<file path="config.mk">
export PLATFORM = ihp-sg13g2
export DESIGN_NAME = timer_sequencer
export DESIGN_NICKNAME = d
export VERILOG_FILES = /design/src/rtl/timer_seq_pkg.sv /design/src/rtl/timer_seq_fifo.sv /design/src/rtl/timer_sequencer.sv
export SDC_FILE = /design/constraint.sdc
export NUM_CORES = 1
export LEC_CHECK = 0
export ABC_CLOCK_PERIOD_IN_PS = 1600
export BUFFER_PORTS_ARGS = -buffer_cell sg13g2_buf_4
export CORE_ASPECT_RATIO = 1.4
export CORE_MARGIN = 25
export CORE_UTILIZATION = 28
export CTS_CLUSTER_SIZE = 6
export DETAILED_ROUTE_END_ITERATION = 10
export MAX_ROUTING_LAYER = Metal4
export SETUP_SLACK_MARGIN = 0.1
export SLEW_MARGIN = 10
export SYNTH_ARGS = -nofsm -noshare
export SYNTH_HDL_FRONTEND = slang
export SYNTH_HIERARCHICAL = 1
export SYNTH_SLANG_ARGS = --single-unit
</file>
<file path="constraint.sdc">
create_clock -name clk -period 1.6 [get_ports clk]
set_input_delay 0.16 -clock clk [delete_from_list [all_inputs] [get_ports clk]]
set_output_delay 0.16 -clock clk [all_outputs]
set_load 0.02 [all_outputs]
</file>
<file path="src/rtl/timer_seq_pkg.sv">
// Shared widths and FSM state encodings for the timer sequencer.
package timer_seq_pkg;
    localparam int CYC_W_DEF = 16;
    localparam int TAG_W_DEF = 4;

    localparam logic [2:0] ST_IDLE = 3'd0;
    localparam logic [2:0] ST_LOAD = 3'd1;
    localparam logic [2:0] ST_ARM  = 3'd2;
    localparam logic [2:0] ST_WAIT = 3'd3;
    localparam logic [2:0] ST_DONE = 3'd4;
endpackage

</file>
<file path="src/rtl/timer_seq_fifo.sv">
// Synchronous FIFO with registered full/empty flags; the head entry is visible on rdata.
module timer_seq_fifo #(
    parameter int DEPTH = 4,
    parameter int W     = 20,
    localparam int AW   = $clog2(DEPTH),
    localparam int CW   = AW + 1
) (
    input  logic          clk,
    input  logic          reset,
    input  logic          push,
    input  logic          pop,
    input  logic [W-1:0]  wdata,
    output logic [W-1:0]  rdata,
    output logic          full,
    output logic          empty,
    output logic [CW-1:0] count
);
    logic [W-1:0]  mem [DEPTH];
    logic [AW-1:0] wr_ptr, rd_ptr;
    logic [CW-1:0] count_next;
    logic          do_push, do_pop;

    assign do_push = push && !full;
    assign do_pop  = pop && !empty;
    assign rdata   = mem[rd_ptr];

    always_comb begin
        count_next = count;
        case ({do_push, do_pop})
            2'b10:   count_next = count + CW'(1);
            2'b01:   count_next = count - CW'(1);
            default: count_next = count;
        endcase
    end

    always_ff @(posedge clk) begin
        if (do_push) mem[wr_ptr] <= wdata;
    end

    // Flags come from the next count so they are plain flops, not decodes.
    always_ff @(posedge clk) begin
        if (reset) begin
            wr_ptr <= '0;
            rd_ptr <= '0;
            count  <= '0;
            full   <= 1'b0;
            empty  <= 1'b1;
        end else begin
            if (do_push) wr_ptr <= wr_ptr + AW'(1);
            if (do_pop)  rd_ptr <= rd_ptr + AW'(1);
            count <= count_next;
            full  <= (count_next == CW'(DEPTH));
            empty <= (count_next == '0);
        end
    end
endmodule

</file>
<file path="src/rtl/timer_sequencer.sv">
// Queues tagged interval requests and issues them one at a time to a one-shot timer.
// Define TIMER_SEQUENCER_FORMAL_EN to elaborate the assertions, covers and timer assumption.
module timer_sequencer
    import timer_seq_pkg::*;
#(
    parameter int DEPTH = 4,
    parameter int CYC_W = CYC_W_DEF,
    parameter int TAG_W = TAG_W_DEF,
    localparam int PW   = $clog2(DEPTH) + 1
) (
    input  logic             clk,
    input  logic             reset,
    input  logic             req_valid,
    output logic             req_ready,
    input  logic [CYC_W-1:0] req_cycles,
    input  logic [TAG_W-1:0] req_tag,
    output logic             tmr_load,
    output logic [CYC_W-1:0] tmr_cycles,
    input  logic             tmr_busy,
    output logic             done,
    output logic [TAG_W-1:0] done_tag,
    output logic             done_err,
    output logic [PW-1:0]    pending
);
    logic [2:0]             state;
    logic [TAG_W-1:0]       cur_tag;
    logic                   fifo_full, fifo_empty, push, pop;
    logic [CYC_W+TAG_W-1:0] head;
    logic [CYC_W-1:0]       head_cycles;
    logic [TAG_W-1:0]       head_tag;

    assign req_ready   = !fifo_full;
    assign push        = req_valid && req_ready;
    assign pop         = (state == ST_IDLE) && !fifo_empty && !tmr_busy;
    assign head_cycles = head[TAG_W +: CYC_W];
    assign head_tag    = head[TAG_W-1:0];

    timer_seq_fifo #(.DEPTH(DEPTH), .W(CYC_W + TAG_W)) u_fifo (
        .clk   (clk),
        .reset (reset),
        .push  (push),
        .pop   (pop),
        .wdata ({req_cycles, req_tag}),
        .rdata (head),
        .full  (fifo_full),
        .empty (fifo_empty),
        .count (pending)
    );

    // Strobes default low each cycle; each state sets what it drives.
    always_ff @(posedge clk) begin
        if (reset) begin
            state      <= ST_IDLE;
            cur_tag    <= '0;
            tmr_load   <= 1'b0;
            tmr_cycles <= '0;
            done       <= 1'b0;
            done_tag   <= '0;
            done_err   <= 1'b0;
        end else begin
            tmr_load   <= 1'b0;
            tmr_cycles <= '0;
            done       <= 1'b0;
            done_tag   <= '0;
            done_err   <= 1'b0;
            case (state)
                ST_IDLE: if (pop) begin
                    cur_tag <= head_tag;
                    if (head_cycles == '0) begin
                        state    <= ST_DONE;
                        done     <= 1'b1;
                        done_tag <= head_tag;
                        done_err <= 1'b1;
                    end else begin
                        state      <= ST_LOAD;
                        tmr_load   <= 1'b1;
                        tmr_cycles <= head_cycles;
                    end
                end
                ST_LOAD: state <= ST_ARM;
                // A timer that is not busy right after a load never started.
                ST_ARM: if (tmr_busy) begin
                    state <= ST_WAIT;
                end else begin
                    state    <= ST_DONE;
                    done     <= 1'b1;
                    done_tag <= cur_tag;
                    done_err <= 1'b1;
                end
                ST_WAIT: if (!tmr_busy) begin
                    state    <= ST_DONE;
                    done     <= 1'b1;
                    done_tag <= cur_tag;
                end
                ST_DONE: state <= ST_IDLE;
                default: state <= ST_IDLE;
            endcase
        end
    end

`ifdef TIMER_SEQUENCER_FORMAL_EN
    // The timer reports busy in the cycle after every non-zero load.
    assume property (@(posedge clk) disable iff (reset) $past(tmr_load) |-> tmr_busy);

    a_load_idle:  assert property (@(posedge clk) disable iff (reset) tmr_load |-> !tmr_busy);
    a_load_nz:    assert property (@(posedge clk) disable iff (reset) tmr_load |-> tmr_cycles != '0);
    a_done_src:   assert property (@(posedge clk) disable iff (reset)
                                   done |-> ($past(state) == ST_WAIT || done_err));
    a_pending:    assert property (@(posedge clk) disable iff (reset) pending <= PW'(DEPTH));
    a_no_ovf:     assert property (@(posedge clk) disable iff (reset) fifo_full |-> !push);

    c_done_ok:    cover property (@(posedge clk) done && !done_err);
    c_done_err:   cover property (@(posedge clk) done && done_err);
    c_full:       cover property (@(posedge clk) fifo_full);
`endif
endmodule

</file>
==> metrics.csv, run 1 <==
stage,metric,value,unit
sta,Max Fclk,0.685,GHz
worst_hold_path,HP Class,in -> reg,
power,leakage,1.43,uW
synthesis,Syn Area/Cell,25.6,um^2
detailed_routing,drt first pass iters,4,
global_routing,initial antenna violation count,0,
power,Peak supply drop,0.0168,V
power,Net Switching,1890,uW
synthesis,synthesized instance count,383,
sta,crit path time final,1460,ps
final_layout,n_diodes,0,
final_layout,Non-Filler Instances,643,
worst_setup_path,crit end category,flop,
sta,Final Cycle Share,91.3,%
worst_setup_path,CP required,1830,ps
floorplanning,Die H,271,um
clocking,Root Driver,buf_8,
global_routing,gr ovfl total,0,
detailed_routing,initial DRC count,196,
worst_setup_path,critical path cell sequence,buf_8 > buf_8 > mux4_1 > nor4_2 > nand4_1 > buf_4 > o21ai_1,
synthesis,compound-gate portion of the synthesized area,2.20,%
global_routing,Total GRT Usage,6.00,%
worst_setup_path,Worst Path Max Fanout,8,
sta,endpoints failing hold,0,
sta,Final Slew Violations,0,
power,Logic pwr share,10.2,%
synthesis,Synth Flop Type,dfrbpq_1,
floorplanning,core area,0.0345,mm^2
placement,# port buffers,50,
sta,Finish-stage setup viols,0,
clocking,H-tree levels,5,
detailed_routing,DRC Markers,0,
floorplanning,num tapcells,0,
worst_setup_path,Worst setup SP type,flop,
global_routing,first-pass GRT wire length,27300,um
worst_setup_path,"slowest stage delay, CP",280,ps
outcome,violated checks,fanout limit,
floorplanning,Site Rows,58,
power,pwr dens,801,mW/mm^2
power,Reg power frac,51.2,%
final_layout,area grow syn2layout,36.4,%
synthesis,mux cell area share after synthesis,22.9,%
worst_setup_path,"reg-to-reg slack, setup",140,ps
worst_setup_path,Critical Path AT,1690,ps
synthesis,leading area contributor after synthesis,dfrbpq_1,
power,internal power,8830,uW
synthesis,Simple-Gate Fraction of Synth Area,8.93,%
sta,Fin Clk Skew,9.08,ps
run,# Max-Cap Violations,0,
placement,routability congestion estimate,0.578,
synthesis,post-synthesis sequential area ratio,60.4,%
floorplanning,Die ar.,0.0565,mm^2
detailed_routing,final wirelength,17800,um
detailed_routing,post-route antenna net violation count,0,
clocking,worst skew pair latency,360,ps
global_routing,largest net degree at the start of global routing,17,
clocking,Clock transition at path regs,20,ps
sta,Max-slew headroom,85.0,%
worst_setup_path,Setup Crit Path Kind,reg -> reg,
clocking,total CTS buffers,49,
clocking,CTS tree,built,
clocking,maximum clock insertion buffer count,3,
detailed_routing,wire per inst,27.6,um
synthesis,"FF+latch count, synth",121,
placement,dpl cells,565,
detailed_routing,vias,3469,
synthesis,Synth Cell Area,0.00981,mm^2
detailed_routing,Vias/cell,5.40,
synthesis,yosys warns,4,
global_routing,vias in the first global route,3804,
outcome,outcome,"finished, violations left",
synthesis,"Distinct cells, synth",32,
sta,unrepaired setup endpoints after global routing,no,
synthesis,xor and xnor fraction of the mapped netlist area,0.888,%
placement,dpl hpwl,13500,um
power,Clk pwr share,38.5,%
final_layout,fraction of layout cells with a size suffix above 1,20.8,%
synthesis,largest family of logic cells by synthesized area,multiplexers,
synthesis,Yosys top cell area share,60.4,%
sta,Slew @ Worst Pin,375,ps
sta,post-route setup TNS,0,ps
floorplanning,Initial Util,28.4,%
worst_setup_path,Crit path top cell by count,buf_8,
final_layout,Util after Layout,38.8,%
final_layout,nets,662,
synthesis,"top cells by count, synth","121 x dfrbpq_1, 82 x mux2_1, 23 x inv_1",
worst_setup_path,"slowest stage cell, crit path",mux4_1,
sta,pins over their fanout limit,1,
power,switching share of power,17.6,%
floorplanning,Chip Width,208,um
synthesis,most common cell in the synthesized netlist,dfrbpq_1,
floorplanning,I/O pin count,51,
clocking,Clock Sink Count,121,
synthesis,synth top area cells,"dfrbpq_1 60%, mux2_1 15%, mux4_1 7.8%",
logic make-up after synthesis:
group           count (synthesis)
flops                         121
mux                           102
simple gates                   81
buf+inv                        48
compound gates                 23
xor+xnor                        6
other cells                     2
cell type report:
class / instances / area [um^2]
multi-input cells: 212 / 3460
clock buffers: 49 / 1500
repair buffers: 110 / 1450
inverters: 23 / 125
fillers: 2073 / 21100
tie cells: 121 / 878
clock inverters: 7 / 38.1
flip-flops and latches: 121 / 5930
sequential cells by signal, indices dropped and copies added, names as in the netlist, 2 cells and up, named ones only:
| signal | flops |
|---|---|
| u_fifo/count | 3 |
| state | 3 |
| done_tag | 4 |
| cur_tag | 4 |
| tmr_cycles | 16 |
| u_fifo/rd_ptr | 2 |
| u_fifo/wr_ptr | 2 |
| u_fifo/mem | 80 |
timing repair:
action | CTS | global route
hold buffers | 19 | 1
pin swaps | 1 | 2
endpoints found under the hold margin | 57 | 1
setup buffers | 0 | 2
gates resized for setup | 1 | 6
setup endpoints to repair | 6 | 25
worst max-delay path: cells and delay by family, from the launching register on:
kind                   cells  cell delay [ps]
multiplexers               1              280
AO/OA/AOI/OAI              1               90
AND/OR/NAND/NOR            2              410
buffers and inverters      3              350
flip-flops                 1              200
power groups by stage:
stage	combinational [uW]	clock, uW	sequential (uW)
CTS	1080	4180	5510
detailed placement	1040	0	5540
global route	1200	4340	5570
global placement	1010	0	5530
floorplan	801	0	5400
finish	1100	4130	5490
layout by cell type (no fill, tap or decap), drive strengths merged, types with 7 or more instances in the layout:
cell / n
buf: 139
o21ai: 14
nor3: 21
dlygate4sd3: 20
nor2: 17
mux2: 82
dfrbpq: 121
nand3: 7
mux4: 20
tiehi: 121
inv: 30
worst paths after layout:
check                   from     endpoint  cells past startpoint
setup / recovery        flop     done_err                      7
hold / removal      tmr_busy     state[0]                      3
setup reg to reg        flop     done_err                      7
hold reg to reg   cur_tag[2]  done_tag[2]                      2
stage by stage:
| step | hold WS [ps] | setup slack [ps] | instance area [um^2] | power, uW |
|---|---|---|---|---|
| CTS | 8.44 | 115 | 13300 | 10800 |
| global placement | 280 | 106 | 11400 | 6540 |
| global route | 12.9 | 81.4 | 13400 | 11100 |
| finish | 42.2 | 139 | 13400 | 10700 |
| detailed placement | 282 | 101 | 11400 | 6580 |
| floorplan | 267 | 108 | 10700 | 6200 |
metal layers:
metal | global-route usage, % | vias up | routed length (um)
Metal1 | - | 1900 | -
Metal2 | 11.8 | 1529 | 10600
Metal3 | 6.16 | 40 | 6930
Metal4 | 0 | 0 | 223
Metal5 | - | - | 0
(Power assumes the default switching activity.)
==> run 2: changes to the inputs <==
--- a/config.mk
+++ b/config.mk
@@ -5,11 +5,12 @@
 export SDC_FILE = /design/constraint.sdc
 export NUM_CORES = 1
 export LEC_CHECK = 0
-export ABC_CLOCK_PERIOD_IN_PS = 1600
+export ABC_CLOCK_PERIOD_IN_PS = 1410
 export BUFFER_PORTS_ARGS = -buffer_cell sg13g2_buf_4
 export CORE_ASPECT_RATIO = 1.4
 export CORE_MARGIN = 25
 export CORE_UTILIZATION = 28
+export CTS_BUF_LIST = sg13g2_buf_8
 export CTS_CLUSTER_SIZE = 6
 export DETAILED_ROUTE_END_ITERATION = 10
 export MAX_ROUTING_LAYER = Metal4
@@ -17,5 +18,4 @@
 export SLEW_MARGIN = 10
 export SYNTH_ARGS = -nofsm -noshare
 export SYNTH_HDL_FRONTEND = slang
-export SYNTH_HIERARCHICAL = 1
 export SYNTH_SLANG_ARGS = --single-unit
==> constraint.sdc (replaced) <==
create_clock -name clk -period 1.41 [get_ports clk]
set_input_delay 0.141 -clock clk [delete_from_list [all_inputs] [get_ports clk]]
set_output_delay 0.141 -clock clk [all_outputs]
set_load 0.02 [all_outputs]
==> metrics.csv, run 2 <==
stage,metric,value,unit
outcome,outcome,"finished, violations left",
outcome,violated checks,"fanout limit, setup timing",
floorplanning,num tapcells,0,
global_routing,Total GRT Usage,5.93,%
sta,Final Cycle Share,102,%
detailed_routing,post-route antenna net violation count,0,
synthesis,"FF+latch count, synth",121,
sta,crit path time final,1440,ps
worst_setup_path,"slowest stage delay, CP",280,ps
sta,unrepaired setup endpoints after global routing,yes,
worst_setup_path,Worst Path Max Fanout,7,
synthesis,Syn Area/Cell,27.0,um^2
sta,pins over their fanout limit,1,
final_layout,area grow syn2layout,33.4,%
clocking,Clock Sink Count,121,
synthesis,synthesized instance count,349,
worst_hold_path,HP Class,in -> reg,
detailed_routing,drt first pass iters,4,
synthesis,Yosys top cell area share,62.9,%
global_routing,vias in the first global route,3646,
floorplanning,Site Rows,57,
floorplanning,Die ar.,0.0547,mm^2
clocking,maximum clock insertion buffer count,3,
sta,Finish-stage setup viols,21,
floorplanning,I/O pin count,51,
placement,dpl hpwl,12900,um
final_layout,fraction of layout cells with a size suffix above 1,21.5,%
clocking,Clock transition at path regs,20,ps
global_routing,initial antenna violation count,0,
synthesis,post-synthesis sequential area ratio,62.9,%
sta,hold slack,49.7,ps
sta,Max-slew headroom,90.1,%
sta,Fin Clk Skew,6.77,ps
sta,endpoints failing hold,0,
detailed_routing,Vias/cell,5.32,
detailed_routing,initial DRC count,166,
final_layout,n_diodes,0,
final_layout,top flop regs,"u_fifo.mem x80, tmr_cycles x16",
final_layout,Util after Layout,37.7,%
global_routing,first-pass GRT wire length,26300,um
synthesis,Synth Flop Type,dfrbpq_1,
floorplanning,core area,0.0333,mm^2
synthesis,Synth Cell Area,0.00942,mm^2
global_routing,largest net degree at the start of global routing,17,
run,# Max-Cap Violations,0,
worst_setup_path,CP required,1590,ps
clocking,H-tree levels,5,
placement,routability congestion estimate,0.598,
worst_setup_path,Worst setup SP type,flop,
sta,Max Fclk,0.695,GHz
worst_setup_path,Setup Crit Path Kind,reg -> reg,
sta,final worst slack,-29.9,ps
global_routing,gr ovfl total,0,
final_layout,Reg with most FFs,u_fifo.mem,
worst_setup_path,Critical Path AT,1620,ps
clocking,worst skew pair latency,300,ps
synthesis,most common cell in the synthesized netlist,dfrbpq_1,
synthesis,"top cells by count, synth","121 x dfrbpq_1, 83 x mux2_1, 22 x and2_1",
synthesis,leading area contributor after synthesis,dfrbpq_1,
detailed_routing,DRC Markers,0,
synthesis,"Distinct cells, synth",28,
final_layout,most frequent cells in the layout,"121 x tiehi, 120 x dfrbpq_1, 83 x mux2_1",
placement,# port buffers,50,
clocking,total CTS buffers,49,
floorplanning,Die H,267,um
power,pwr dens,900,mW/mm^2
detailed_routing,final wirelength,16800,um
synthesis,yosys warns,1,
worst_setup_path,crit end category,flop,
final_layout,"commonest non-fill, non-tap cell in the layout",tiehi,
synthesis,synth top area cells,"dfrbpq_1 63%, mux2_1 16%, mux4_1 8.1%",
floorplanning,Initial Util,28.3,%
clocking,CTS tree,built,
final_layout,nets,628,
clocking,Root Driver,buf_8,
final_layout,max reg flops,80,
detailed_routing,wire per inst,27.6,um
power,Peak supply drop,0.0115,V
worst_setup_path,critical path cell sequence,buf_8 > mux4_1 > nor4_2 > nand4_1 > buf_2 > nor2_2 > a21o_1,
power,leakage,1.39,uW
floorplanning,Chip Width,205,um
detailed_routing,vias,3241,
sta,Final Slew Violations,0,
worst_setup_path,"slowest stage cell, crit path",mux4_1,
sta,Slew @ Worst Pin,249,ps
-- run 2: logic make-up after synthesis --
kind of cell | synth area share [%]
AO/OA/AOI/OAI | 1.54
other | 0.0771
AND/OR/NAND/NOR | 7.51
flip-flops | 62.9
multiplexers | 24.1
buffers and inverters | 2.93
XOR/XNOR | 0.925
-- run 2: path summary, 6_finish.rpt --
kind | startpoint | depth (start not counted) | end | slack, ps
max | flop | 7 | done_tag[3] | -30
min | req_cycles[14] | 2 | u_fifo.mem[1][18] | 50
max reg2reg | flop | 7 | done_tag[3] | -30
min reg2reg | cur_tag[2] | 2 | cur_tag[2] | 290
-- run 2: worst max-delay path, delay by kind of cell, from the launching register on --
kind	cells	cell delay [ps]
AND/OR/NAND/NOR	3	450
multiplexers	1	280
buffers and inverters	2	230
flip-flops	1	210
AO/OA/AOI/OAI	1	140
-- run 2: layout make-up --
| class | instances | area [um^2] |
|---|---|---|
| sequential | 121 | 5930 |
| fill | 2015 | 20700 |
| tie | 121 | 878 |
| clock buffer | 49 | 1160 |
| clock inverter | 7 | 38.1 |
| timing repair buffer | 105 | 1280 |
| inverter | 3 | 16.3 |
| multi-input combinational | 203 | 3260 |
-- run 2: power by group --
part | internal (uW) | switching [uW] | total [uW]
registers | 5910 | 343 | 6250
clock network | 2550 | 1150 | 3700
logic | 858 | 495 | 1350
total | 9310 | 1990 | 11300
-- run 2: through the flow --
step           cell area (um^2)  TNS, ps  power (uW)  instances  setup slack, ps
3_3_place_gp              11200    -2670        7530        545             -127
2_1_floorplan             10300        0        7100        469             44.1
3_5_place_dp              11200    -3450        7590        545             -161
4_1_cts                   12500     -664       11400        608            -42.7
5_1_grt                   12600    -2340       11700        609             -124
6_report                  12600     -413       11300        609            -29.9
-- run 2: layer usage --
metal / vias to the layer above / GRT usage [%] / routed length [um]
Metal5: - / - / 0
Metal4: 0 / 0 / 306
Metal1: 1766 / - / -
Metal3: 27 / 5.90 / 6340
Metal2: 1448 / 11.9 / 10200
-- run 2: what timing repair did --
item,4_1_cts,5_1_grt
endpoints found under the setup margin,25,36
gates resized for setup,10,6
pin swaps,17,9
hold endpoints to repair,2,0
setup buffers,6,1
hold buffers,1,0
